==> config.mk <==
export PLATFORM = asap7
export DESIGN_NAME = gate_vector_sequencer
export DESIGN_NICKNAME = d
export VERILOG_FILES = /design/src/rtl/gate_seq_pkg.sv /design/src/rtl/gate_vector_sequencer_settle_timer.sv /design/src/rtl/gate_vector_sequencer.sv
export SDC_FILE = /design/constraint.sdc
export NUM_CORES = 1
export LEC_CHECK = 0
export BUFFER_PORTS_ARGS = -buffer_cell BUFx4_ASAP7_75t_R
export CORE_ASPECT_RATIO = 0.7
export CORE_MARGIN = 2
export CORE_UTILIZATION = 25
export CORNER = TC
export CTS_CLUSTER_DIAMETER = 20
export DETAILED_ROUTE_END_ITERATION = 8
export PLACE_DENSITY = 0.48
export SLEW_MARGIN = 0
export SYNTH_ARGS = -nofsm -noshare
export SYNTH_HDL_FRONTEND = slang
export SYNTH_SLANG_ARGS = --single-unit
==> constraint.sdc <==
# times in ps, capacitances in fF
create_clock -name clk -period 330 [get_ports clk]
set_input_delay 33 -clock clk [delete_from_list [all_inputs] [get_ports clk]]
set_output_delay 33 -clock clk [all_outputs]
set_load 5 [all_outputs]
==> src/rtl/gate_seq_pkg.sv <==
// Shared types, vector counts and golden cell functions for the gate vector sequencer.
package gate_seq_pkg;

    typedef enum logic [2:0] {
        IDLE,
        DRIVE,
        SETTLE,
        CHECK,
        DONE
    } seq_state_t;

    typedef enum logic {
        GATE_NOR2  = 1'b0,
        GATE_OAI21 = 1'b1
    } gate_sel_t;

    localparam int NVEC_NOR2  = 4;
    localparam int NVEC_OAI21 = 8;

    // Expected cell output for vector {c,b,a}; NOR2 ignores c.
    function automatic logic golden(input gate_sel_t sel, input logic [2:0] vec);
        logic a;
        logic b;
        logic c;
        logic res;
        a = vec[0];
        b = vec[1];
        c = vec[2];
        if (sel == GATE_NOR2) begin
            res = ~(a | b);
        end else begin
            res = ~((a | b) & c);
        end
        return res;
    endfunction

endpackage

==> src/rtl/gate_vector_sequencer_settle_timer.sv <==
// Settle window timer: loads on DRIVE, counts down while enabled, flags zero.
module settle_timer #(
    parameter int SETTLE_CYCLES = 2
) (
    input  logic clk,
    input  logic rst_n,
    input  logic load,
    input  logic count_en,
    output logic zero
);

    localparam int TW = $clog2(SETTLE_CYCLES + 1);
    // The zero test happens in the last SETTLE cycle, so one less than the window is loaded.
    localparam logic [TW-1:0] LOAD_VAL = TW'(SETTLE_CYCLES - 1);

    logic [TW-1:0] cnt;

    // Down-counter; holds at zero until reloaded.
    always_ff @(posedge clk or negedge rst_n) begin
        if (!rst_n) begin
            cnt <= '0;
        end else if (load) begin
            cnt <= LOAD_VAL;
        end else if (count_en && (cnt != '0)) begin
            cnt <= cnt - TW'(1);
        end
    end

    assign zero = (cnt == '0);

endmodule

==> src/rtl/gate_vector_sequencer.sv <==
// Exhaustive stimulus/check controller for NOR2 and OAI21 gate cells.
// Optional macro GVS_FIRST_FAIL_LOG_EN adds first_fail_vld/first_fail_vec outputs
// capturing the first mismatching vector of a run.
//
//  state  | meaning
//  -------+-----------------------------------------------------------
//  IDLE   | waiting for start; results of last run held
//  DRIVE  | present current vector on dut_in, load settle timer
//  SETTLE | hold dut_in while the cell output settles
//  CHECK  | compare dut_out with golden, advance or finish
//  DONE   | one-cycle done pulse, publish pass, park dut_in at 0
module gate_vector_sequencer
    import gate_seq_pkg::*;
#(
    parameter int SETTLE_CYCLES = 2,
    parameter int ERR_W         = 4
) (
    input  logic             clk,
    input  logic             rst_n,
    input  logic             start,
    input  logic             abort,
    input  logic             gate_sel,
    output logic [2:0]       dut_in,
    input  logic             dut_out,
    output logic             busy,
    output logic             done,
    output logic             pass,
    output logic [ERR_W-1:0] err_count
`ifdef GVS_FIRST_FAIL_LOG_EN
    ,
    output logic             first_fail_vld,
    output logic [2:0]       first_fail_vec
`endif
);

    if ((SETTLE_CYCLES < 1) || (SETTLE_CYCLES > 255)) begin : g_bad_settle
        $error("gate_vector_sequencer: SETTLE_CYCLES must be in 1..255");
    end
    if (ERR_W < 1) begin : g_bad_err_w
        $error("gate_vector_sequencer: ERR_W must be at least 1");
    end

    seq_state_t       state;
    seq_state_t       state_nxt;
    gate_sel_t        gate_q;
    logic [2:0]       vec;
    logic [2:0]       last_vec;
    logic             accept_start;
    logic             drive_vec;
    logic             timer_en;
    logic             timer_zero;
    logic             check_vec;
    logic             cancel;
    logic             mismatch;
    logic [ERR_W-1:0] err_next;

    assign last_vec = (gate_q == GATE_OAI21) ? 3'(NVEC_OAI21 - 1) : 3'(NVEC_NOR2 - 1);
    assign mismatch = (dut_out != golden(gate_q, dut_in));
    assign err_next = (mismatch && (err_count != {ERR_W{1'b1}})) ? err_count + ERR_W'(1)
                                                                  : err_count;

    settle_timer #(
        .SETTLE_CYCLES(SETTLE_CYCLES)
    ) u_settle_timer (
        .clk     (clk),
        .rst_n   (rst_n),
        .load    (drive_vec),
        .count_en(timer_en),
        .zero    (timer_zero)
    );

    // State register.
    always_ff @(posedge clk or negedge rst_n) begin
        if (!rst_n) begin
            state <= IDLE;
        end else begin
            state <= state_nxt;
        end
    end

    // Next-state decode and per-state strobes; abort overrides everything else.
    always_comb begin
        state_nxt    = state;
        accept_start = 1'b0;
        drive_vec    = 1'b0;
        timer_en     = 1'b0;
        check_vec    = 1'b0;
        cancel       = 1'b0;
        busy         = 1'b0;
        done         = 1'b0;
        unique case (state)
            IDLE: begin
                if (!abort && start) begin
                    accept_start = 1'b1;
                    state_nxt    = DRIVE;
                end
            end
            DRIVE: begin
                busy = 1'b1;
                if (abort) begin
                    cancel    = 1'b1;
                    state_nxt = IDLE;
                end else begin
                    drive_vec = 1'b1;
                    state_nxt = SETTLE;
                end
            end
            SETTLE: begin
                busy = 1'b1;
                if (abort) begin
                    cancel    = 1'b1;
                    state_nxt = IDLE;
                end else if (timer_zero) begin
                    state_nxt = CHECK;
                end else begin
                    timer_en = 1'b1;
                end
            end
            CHECK: begin
                busy = 1'b1;
                if (abort) begin
                    cancel    = 1'b1;
                    state_nxt = IDLE;
                end else begin
                    check_vec = 1'b1;
                    state_nxt = (vec == last_vec) ? DONE : DRIVE;
                end
            end
            DONE: begin
                done      = 1'b1;
                cancel    = abort;
                state_nxt = IDLE;
            end
            default: begin
                state_nxt = IDLE;
            end
        endcase
    end

    // Run datapath: selection latch, vector counter, drive register, error tally, verdict.
    always_ff @(posedge clk or negedge rst_n) begin
        if (!rst_n) begin
            gate_q    <= GATE_NOR2;
            vec       <= '0;
            dut_in    <= '0;
            err_count <= '0;
            pass      <= 1'b0;
        end else begin
            if (accept_start) begin
                gate_q    <= gate_sel_t'(gate_sel);
                vec       <= '0;
                err_count <= '0;
            end
            if (drive_vec) begin
                dut_in <= (gate_q == GATE_NOR2) ? {1'b0, vec[1:0]} : vec;
            end
            if (check_vec) begin
                err_count <= err_next;
                if (vec == last_vec) begin
                    pass   <= (err_next == '0);
                    dut_in <= '0;
                end else begin
                    vec <= vec + 3'd1;
                end
            end
            if (cancel) begin
                dut_in <= '0;
            end
        end
    end

`ifdef GVS_FIRST_FAIL_LOG_EN
    // First mismatch of the run is latched and held until the next accepted start.
    always_ff @(posedge clk or negedge rst_n) begin
        if (!rst_n) begin
            first_fail_vld <= 1'b0;
            first_fail_vec <= '0;
        end else if (accept_start) begin
            first_fail_vld <= 1'b0;
            first_fail_vec <= '0;
        end else if (check_vec && mismatch && !first_fail_vld) begin
            first_fail_vld <= 1'b1;
            first_fail_vec <= dut_in;
        end
    end
`endif

endmodule

==> run summary, run 1 <==
Status = finished clean
Vias per cell = 5.89
DIE WIDTH = 13.1 um
Total power draw = 0.260 mW
Hpwl dp = 252 um
Tightest Pin Transition = 77.4 ps
Lkg Pwr = 12.7 nW
Most frequent cell after synthesis = INVx1
Inserted Clock Buffers = 3
Worst min-delay path class = in -> async
Vias in the first global route = 962
Largest net degree at the start of global routing = 18
Commonest cells in the netlist = INVx1 (18), DFFASRHQNx1 (17), AO21x1 (7), NAND2x1 (7), NOR2x1 (7)
CTS root buffer = BUFx2
Core box area = 53.6 sq um
FF-to-FF path depth = 5
Via count = 1,089
Highest Clock Rate = 3.81 GHz
CTS tree = done
Worst EP arrival = 304 ps
Core Util, Final = 33.9%
Grt total ovfl = 0
M3 Wirelength = 133 um
Critical Path End Type = flop
Yosys cell types = 28
Max transition margin = 75.8%
Synth-to-Final Area Change = 25.8%
Maxcap violations = 0
Starting DRC count in detailed routing = 66
Worst hold margin = 3.09 ps
Final Setup Violations = 0
Synth Flop Type = DFFASRHQNx1
First-pass DRT Iterations = 2
Synth warn = 1
WL/cell = 1.72 um
Reg clk slew, reported paths = 30 ps
Die ar. = 136 sq um
R2R setup slack = 67 ps
Period minus WS final = 263 ps
Fin crit share = 79.6%
IO buf count = 15
DR DRC count = 0
RSZ-0062 raised after global routing = false
Critical R2R Capture = dut_in[1]
Maximum vdd ir drop = 3.46 mV
Yosys top cell area share = 44.6%
Share of cells above drive strength 1 = 27.7%
Yosys reg bits = 17
Synth area leader = DFFASRHQNx1
Crit Path Category = reg -> reg
TritonCTS Sinks = 17
Clock Skews = 3.58 ps
Netlist Area Pre-Place = 14.4 sq um
Effective utilization at floorplan = 27.0%
Post-synth ARST share = 100%
Mapped Cells = 106
Htree depth = 1
Mean area per synthesized cell = 0.136 sq um
PwrDens = 14,300 nW/um^2
Pins Over Slew Limit = 0
DP Worst Slack = 69.6 ps
DR WL M4 = 32 um
# diodes = 0
Row cnt = 22
Top Layer Used = M5
# nets final = 148
Wl on M2 = 142 um
First-pass GRT wire length = 513 um
Clk Latency, worst-skew pair = 45 ps
Post-layout worst setup margin = 67.4 ps
Fin. Hold Viols = 0
I/O pin count = 16
ANT nets after route = 0
Synth top area cells = DFFASRHQNx1 (45%), INVx1 (5.4%), AO21x1 (4.2%)
GRT Util Overall = 3.00%
Reg2reg start = gate_q
Die Ht = 10.4 um
Critical path startpoint category = flop
WP data required = 371 ps
Clk buf depth = 2
Routability cong. = 0.564
Critical path peak fanout = 5
WL final = 318 um
Sum Neg Setup Slack = 0 ps
Register area share after synthesis = 44.6%
-- cell type report --
type,instances,area [sq um]
Inverter,19,0.875
Fill cell,286,35.4
Timing Repair Buffer,16,1.60
Tie cell,17,0.744
Tap cell,44,1.28
Sequential cell,17,6.44
Multi-Input combinational cell,68,6.94
Clock buffer,4,0.292
-- per-stage QoR --
stage               instance area (sq um)  instances
floorplan                            15.1        122
global placement                     17.8        180
detailed placement                   17.8        180
CTS                                  18.2        185
global route                         18.2        185
finish                               18.2        185
-- flip-flops by register name (all words and copies together), names as in the netlist --
name and cells:
err_count 4, pass 1, gate_q 1, dut_in 3
state 3, vec 3, u_settle_timer.cnt 2
-- worst max path at each step --
stage	start	endpoint	slack, ps
after floorplan	dut_in[0]	err_count[3]	78
after global placement	gate_q	dut_in[0]	69
after detailed placement	gate_q	dut_in[0]	70
after CTS	gate_q	dut_in[1]	66
after global routing	gate_q	dut_in[1]	57
final	gate_q	dut_in[1]	67
-- critical path: stages (launching register included) --
cell	delay (ps)
DFFASRHQNx1	87
XNOR2x1	33
NAND2x1	20
OA21x2	29
OR5x1	48
OA211x2	42
-- report_power, final --
group	switching (mW)	internal [mW]
Clock	0.0191	0.0124
Sequential	0.0221	0.0709
Combinational	0.0713	0.0640
Total	0.113	0.147
-- cell usage in the layout, fill, tap and decap left out --
| master | count |
|---|---|
| INVx1 | 18 |
| DFFASRHQNx1 | 17 |
| TIEHIx1 | 17 |
| BUFx4 | 15 |
| NAND2x1 | 7 |
| NOR2x1 | 7 |
| AO21x1 | 7 |
| AND3x1 | 5 |
| BUFx2 | 5 |
| OR4x1 | 4 |
| OA21x2 | 4 |
| AND2x2 | 4 |
| OR3x1 | 4 |
| AND4x1 | 3 |
| OA211x2 | 3 |
| OAI21x1 | 3 |
| AO32x1 | 2 |
| OR2x2 | 2 |
| OR5x1 | 2 |
| OAI22x1 | 2 |
| AOI21x1 | 2 |
| INVx4 | 1 |
| OR4x2 | 1 |
| XNOR2x1 | 1 |
| OA22x2 | 1 |
| XNOR2x2 | 1 |
| AND5x1 | 1 |
| XOR2x2 | 1 |
| AND3x2 | 1 |
-- routing by layer --
metal / up-vias / GRT usage, %
M1: 417 / -
M2: 598 / 7.75
M3: 63 / 4.84
M4: 11 / 1.46
M5: 0 / 0.772
M6: 0 / 0
M7: - / 0
-- what timing repair did --
item	CTS	global route
hold buffers	1	0
gates resized for setup	0	0
setup buffers	0	0
endpoints found under the hold margin	17	0
-- cell families after synthesis --
logic type	synth area share, %
AND/OR/NAND/NOR	26.4
AO/OA/AOI/OAI	18.2
XOR/XNOR	3.43
other	0.303
buffers and inverters	7.06
flip-flops	44.6
(Power assumes the default switching activity.)
==> run 2, diff against run 1 <==
- ABC_AREA: default -> 1
- PLACE_DENSITY: 0.48 -> 0.49
- clock period: 330 -> 230 ps (I/O delays scaled with it)
==> run 2 against run 1 <==
- the run now ends with negative setup slack unresolved
- worst hold slack improved by 15 ps
- clock-buffer cell count is the same
- combinational power is 98% higher
- non-clock buffer count rose by 23
- largest power group unchanged
- sequential share of layout area shrank 7.8 points
- highest routed layer unchanged
- via count increased by 12%
- cell count grew 25%
==> run summary, run 2 <==
Status = finished with violations (was finished clean)
Failing checks = negative setup slack
Worst stage delay on the critical path = 85 ps (was 87 ps)
Max transition margin = 75.4% (was 75.8%)
Sequence of cells on the critical path = NAND2x2 -> NAND3x2 -> AOI21x1 -> NAND2x1 -> NAND2x1 -> NAND2x1 -> OAI21x1 (was XNOR2x1 -> NAND2x1 -> OA21x2 -> OR5x1 -> OA211x2)
Fin. Hold Viols = 0 (unchanged)
Htree depth = 1 (unchanged)
Effective utilization at floorplan = 25.8% (was 27.0%)
GRT Util Overall = 2.70% (was 3.00%)
First-pass DRT Iterations = 2 (unchanged)
Post-synth ARST share = 100% (unchanged)
Die ar. = 152 sq um (was 136 sq um)
Mapped Cells = 124 (was 106)
Commonest cells in the netlist = DFFASRHQNx1 (17), INVx1 (16), NAND2x1 (13) (was INVx1 (18), DFFASRHQNx1 (17), AO21x1 (7), NAND2x1 (7), NOR2x1 (7))
Netlist Area Pre-Place = 17.1 sq um (was 14.4 sq um)
Buf/Inv on CP = 0 (unchanged)
Core box area = 66.3 sq um (was 53.6 sq um)
Clk buf depth = 2 (unchanged)
WL final = 330 um (was 318 um)
Vias in the first global route = 1,154 (was 962)
DP Worst Slack = -5.28 ps (was 69.6 ps)
Yosys reg bits = 17 (unchanged)
Largest net degree at the start of global routing = 18 (unchanged)
Synth top area cells = DFFASRHQNx1 (38%), NAND2x1 (6.6%), NOR2x1 (6.1%) (was DFFASRHQNx1 (45%), INVx1 (5.4%), AO21x1 (4.2%))
Pins Over Slew Limit = 0 (unchanged)
DR DRC count = 0 (unchanged)
Clk Latency, worst-skew pair = 45 ps (about the same)
Row cnt = 25 (was 22)
CTS root buffer = BUFx2 (unchanged)
Die Ht = 10.9 um (was 10.4 um)
Synth Flop Type = DFFASRHQNx1 (unchanged)
Hpwl dp = 281 um (was 252 um)
TritonCTS Sinks = 17 (unchanged)
Slowest stage cell, crit path = DFFASRHQNx1 (unchanged)
Crit-path most repeated cell = NAND2x1
Critical path startpoint category = flop (unchanged)
Share of cells above drive strength 1 = 42.5% (was 27.7%)
Most frequent cell after synthesis = DFFASRHQNx1 (was INVx1)
Critical path peak fanout = 3 (was 5)
WL/cell = 1.43 um (was 1.72 um)
Via count = 1,224 (was 1,089)
# diodes = 0 (unchanged)
DIE WIDTH = 13.9 um (was 13.1 um)
ANT nets after route = 0 (unchanged)
Post-layout worst setup margin = -0.499 ps (was 67.4 ps)
Vias per cell = 5.30 (was 5.89)
Period minus WS final = 230 ps (was 263 ps)
Most frequent cells in the layout = BUFx3 (19), DFFASRHQNx1 (17), TIEHIx1 (17) (was INVx1 (18), DFFASRHQNx1 (17), TIEHIx1 (17))
Mean area per synthesized cell = 0.138 sq um (was 0.136 sq um)
Core Util, Final = 35.1% (was 33.9%)
Yosys cell types = 30 (was 28)
Critical Path End Type = flop (unchanged)
Grt total ovfl = 0 (unchanged)
PwrDens = 17,800 nW/um^2 (was 14,300 nW/um^2)
Post-DP Area = 22.4 sq um (was 17.8 sq um)
Number of flip-flops in the largest register = 4 (unchanged)
First-pass GRT wire length = 535 um (was 513 um)
Lkg Pwr = 19.9 nW (was 12.7 nW)
Final Instance Area = 23.3 sq um (was 18.2 sq um)
WP data required = 258 ps (was 371 ps)
I/O pin count = 16 (unchanged)
RSZ-0062 raised after global routing = true (was false)
CP top delay family = simple AND/OR/NAND/NOR gates (was flip-flops)
Synth warn = 1 (unchanged)
Worst min-delay path class = in -> async (unchanged)
# nets final = 188 (was 148)
Maximum vdd ir drop = 4.38 mV (was 3.46 mV)
Final Setup Violations = 1 (was 0)
Most common cell after layout, fill and taps aside = BUFx3 (was INVx1)
Worst EP arrival = 259 ps (was 304 ps)
Reg clk slew, reported paths = 29 ps (was 30 ps)
Register area share after synthesis = 37.6% (was 44.6%)
Highest Clock Rate = 4.34 GHz (was 3.81 GHz)
Routability cong. = 0.545 (was 0.564)
Synth area leader = DFFASRHQNx1 (unchanged)
Fin crit share = 100% (was 79.6%)
Inserted Clock Buffers = 3 (unchanged)
Biggest register = err_count (unchanged)
Tightest Pin Transition = 78.6 ps (was 77.4 ps)
Maxcap violations = 0 (unchanged)
Yosys top cell area share = 37.6% (was 44.6%)
CTS tree = done (unchanged)
Crit Path Category = reg -> reg (unchanged)
Clock Skews = 3.90 ps (was 3.58 ps)
IO buf count = 15 (unchanged)
Starting DRC count in detailed routing = 17 (was 66)
Synth-to-Final Area Change = 36.2% (was 25.8%)
[run 2: changes by cell type in the layout (fill, tap and decap cells not counted), moves of 4 or more]
cell,change
OR4x1,-4
INVx2,+4
NOR2x2,+6
OAI21x1,+6
NAND2x2,+7
BUFx3,+19
NAND2x1,+5
[run 2: path summary, 6_finish.rpt]
kind                           start        end  slack, ps  cells past startpoint
max                        dut_in[2]       pass       -0.5                      7
min                            rst_n  dut_in[2]         18                      3
max reg2reg                dut_in[2]       pass       -0.5                      7
min reg2reg                   vec[0]     vec[1]         62                      1
max in group asynchronous      rst_n   state[2]        188                      3
min in group clk            gate_sel     gate_q         19                      3
[run 2: report_power, final]
group | switching, mW | leakage, nW | internal [mW]
sequential | 0.0170 | 2.54 | 0.0869
combinational | 0.143 | 17.1 | 0.123
clock | 0.0271 | 0.273 | 0.0178
[run 2: per-layer routing]
metal	track usage, %	routed length, um	up-vias
M1	-	-	485
M2	6.03	140	677
M3	5.27	157	46
M4	1.39	24	16
M5	0.371	8	0
M6	0	0	0
M7	0	0	-
[run 2: through the flow]
step	power [mW]	hold slack, ps	TNS (ps)	cells
after global routing	0.432	16.6	-12.3	231
after CTS	0.422	1.48	-0.550	230
final	0.415	17.8	-0.499	231
after floorplan	0.290	1.84	-19.9	140
after global placement	0.362	32.3	-17.8	222
after detailed placement	0.365	32.2	-19.5	222
[run 2: cell type report]
type / count / area [sq um]
Fill cell: 329 / 43.0
Multi-Input combinational cell: 81 / 9.39
Sequential cell: 17 / 6.44
Timing Repair Buffer: 39 / 3.76
Tap cell: 50 / 1.46
Inverter: 23 / 1.22
Tie cell: 17 / 0.744
Clock buffer: 4 / 0.292
[run 2: worst reg2reg max path: cells and delay by family (launching register included)]
kind | cells | stage delay (ps)
simple gates | 5 | 94
flops | 1 | 85
compound gates | 2 | 35
[run 2: logic make-up after synthesis]
kind of cell	synth area share [%]
buffers and inverters	8.35
other	0.256
flip-flops	37.6
AND/OR/NAND/NOR	32.5
AO/OA/AOI/OAI	18.2
XOR/XNOR	2.98
[run 2: repair_timing]
item	in CTS	in global routing
setup buffers	2	1
cloned	0	0
setup endpoints to repair	7	11
pin swaps	5	5
resized for setup	4	3
hold buffers	2	1
endpoints found under the hold margin	17	1
==> run 3, diff against run 2 <==
- SETUP_SLACK_MARGIN: default -> 20.0
==> run 3 against run 2 <==
- the flow still finishes with violations (negative setup slack)
- non-clock buffer count rose by 17
- clock skew fell by 0.054 ps
- worst hold slack got worse by 4.1 ps
- sequential power barely moved
- combinational power rose by 25%
- first-iteration DRC count rose by 150%
- clock power rose by 2%
- cell area rose by 11%
- fmax fell by 0.81%
- flip-flop and latch count did not move
- critical path depth did not move
- critical path type unchanged
- critical endpoint unchanged
==> run summary, run 3 (synthesis gave the netlist of run 2 again) <==
DP Worst Slack = -4.72 ps (was -5.28 ps)
CTS tree = done (unchanged)
Worst min-delay path class = in -> async (unchanged)
IO buf count = 15 (unchanged)
Effective utilization at floorplan = 25.8% (unchanged)
Worst hold margin = 13.7 ps (was 17.8 ps)
Worst EP arrival = 261 ps (was 259 ps)
Critical path peak fanout = 3 (unchanged)
RSZ-0062 raised after global routing = true (unchanged)
Reg clk slew, reported paths = 33 ps (was 29 ps)
Lkg Pwr = 25.2 nW (was 19.9 nW)
Starting DRC count in detailed routing = 42 (was 17)
First-pass DRT Iterations = 4 (was 2)
Highest Clock Rate = 4.30 GHz (was 4.34 GHz)
Die ar. = 152 sq um (unchanged)
ANT nets after route = 0 (unchanged)
Clk Latency, worst-skew pair = 46 ps (was 45 ps)
Most common cell after layout, fill and taps aside = BUFx3 (unchanged)
WL final = 356 um (was 330 um)
R2R setup slack = -2 ps (was -0.5 ps)
Clock Skews = 3.84 ps (was 3.90 ps)
DR DRC count = 0 (unchanged)
Fin crit share = 101% (was 100%)
Hpwl dp = 273 um (was 281 um)
Share of cells above drive strength 1 = 51.0% (was 42.5%)
First-pass GRT wire length = 590 um (was 535 um)
Critical Path End Type = flop (unchanged)
# nets final = 205 (was 188)
Largest net degree at the start of global routing = 18 (unchanged)
TritonCTS Sinks = 17 (unchanged)
Critical path startpoint category = flop (unchanged)
Grt total ovfl = 0 (unchanged)
Clk buf depth = 2 (unchanged)
Number of flip-flops in the largest register = 4 (unchanged)
Htree depth = 1 (unchanged)
Post-layout worst setup margin = -2.37 ps (was -0.499 ps)
Crit-path most repeated cell = NAND2x1 (unchanged)
Biggest register = err_count (unchanged)
Vias in the first global route = 1,234 (was 1,154)
Via count = 1,293 (was 1,224)
I/O pin count = 16 (unchanged)
Die Ht = 10.9 um (unchanged)
Vias per cell = 5.21 (was 5.30)
Maximum vdd ir drop = 5.68 mV (was 4.38 mV)
DIE WIDTH = 13.9 um (unchanged)
Status = finished with violations (unchanged)
# diodes = 0 (unchanged)
Most frequent cells in the layout = BUFx3 (30), DFFASRHQNx1 (17), TIEHIx1 (17) (was BUFx3 (19), DFFASRHQNx1 (17), TIEHIx1 (17))
Tightest Pin Transition = 80.2 ps (was 78.6 ps)
Synth-to-Final Area Change = 50.9% (was 36.2%)
Routability cong. = 0.546 (was 0.545)
Period minus WS final = 232 ps (was 230 ps)
Buf/Inv on CP = 0 (unchanged)
Core box area = 66.3 sq um (unchanged)
Slowest stage cell, crit path = DFFASRHQNx1 (unchanged)
Final Setup Violations = 2 (was 1)
Maxcap violations = 0 (unchanged)
Inserted Clock Buffers = 3 (unchanged)
WL/cell = 1.44 um (was 1.43 um)
Worst stage delay on the critical path = 85 ps (about the same)
GRT Util Overall = 2.97% (was 2.70%)
Row cnt = 25 (unchanged)
PwrDens = 18,700 nW/um^2 (was 17,800 nW/um^2)
CP top delay family = simple AND/OR/NAND/NOR gates (unchanged)
Fin. Hold Viols = 0 (unchanged)
CTS root buffer = BUFx2 (unchanged)
Pins Over Slew Limit = 0 (unchanged)
Sequence of cells on the critical path = NAND2x2 -> NAND3x2 -> AOI21x1 -> NAND2x1 -> NAND2x1 -> NAND2x1 -> OAI21x1 (unchanged)
Filler cells = 361 (was 329)
WP data required = 259 ps (was 258 ps)
Crit Path Category = reg -> reg (unchanged)
Max transition margin = 74.9% (was 75.4%)
Failing checks = negative setup slack (unchanged)
run 3: cell count changes in the layout (fill, tap and decap cells not counted):
cell    previous run  this run
INVx2              4         6
NOR2x2             6         9
INVx1             15        12
BUFx6f             3        15
INVx3              2         3
BUFx4             13         7
AND3x4             1         2
BUFx3             19        30
NOR2x1            10         7
AND2x2             3         2
INVx4              1         2
AND3x1             2         1
BUFx2              7         6
AND2x4             1         2
run 3: timing repair:
| item | CTS | global route |
|---|---|---|
| gates resized for setup | 28 | 9 |
| endpoints found under the hold margin | 18 | 0 |
| setup endpoints to repair | 23 | 24 |
| setup buffers | 14 | 6 |
| pin swaps | 10 | 12 |
| hold buffers | 3 | 0 |
run 3: tightest hold or removal path, cell delays in order:
cell	delay [ps]
BUFx2	13
BUFx4	21
BUFx2	40
run 3: worst paths after layout:
path,endpoint,from,cells past startpoint
setup / recovery,pass,dut_in[2],7
hold / removal,dut_in[2],rst_n,3
setup reg to reg,pass,dut_in[2],7
hold reg to reg,vec[1],vec[0],1
max in group asynchronous,pass,rst_n,3
min in group clk,gate_q,gate_sel,3
run 3: power breakdown:
group	internal [mW]	switching (mW)
clock	0.0156	0.0301
sequential	0.0868	0.0173
combinational	0.171	0.163
total	0.274	0.210
run 3: routing by layer:
layer / wire length, um / GRT usage (%)
M7: 0 / 0
M5: 10 / 0.901
M3: 175 / 5.64
M2: 150 / 6.82
M4: 19 / 1.06
M6: 0 / 0
run 3: area by class of cell:
class	instances	area, sq um	area share (%)
clock buffer	3	0.219	0.846
clock inverter	1	0.0875	0.339
inverter	23	1.28	4.97
multi-input combinational	81	9.74	37.7
sequential	17	6.44	24.9
tap	50	1.46	5.64
tie	17	0.744	2.88
timing repair buffer	56	5.86	22.7
run 3: per-stage QoR:
stage / power (mW) / cell area (sq um) / utilization, % / std cells / TNS [ps]
3_3_place_gp: 0.360 / 22.3 / 33.7 / 221 / -14.7
2_1_floorplan: 0.290 / 17.9 / - / 140 / -19.9
5_1_grt: 0.501 / 25.8 / 38.9 / 248 / -47.9
3_5_place_dp: 0.361 / 22.3 / 33.7 / 221 / -16.8
4_1_cts: 0.468 / 25.0 / 37.7 / 242 / -1.33
6_report: 0.484 / 25.8 / 38.9 / 248 / -2.57
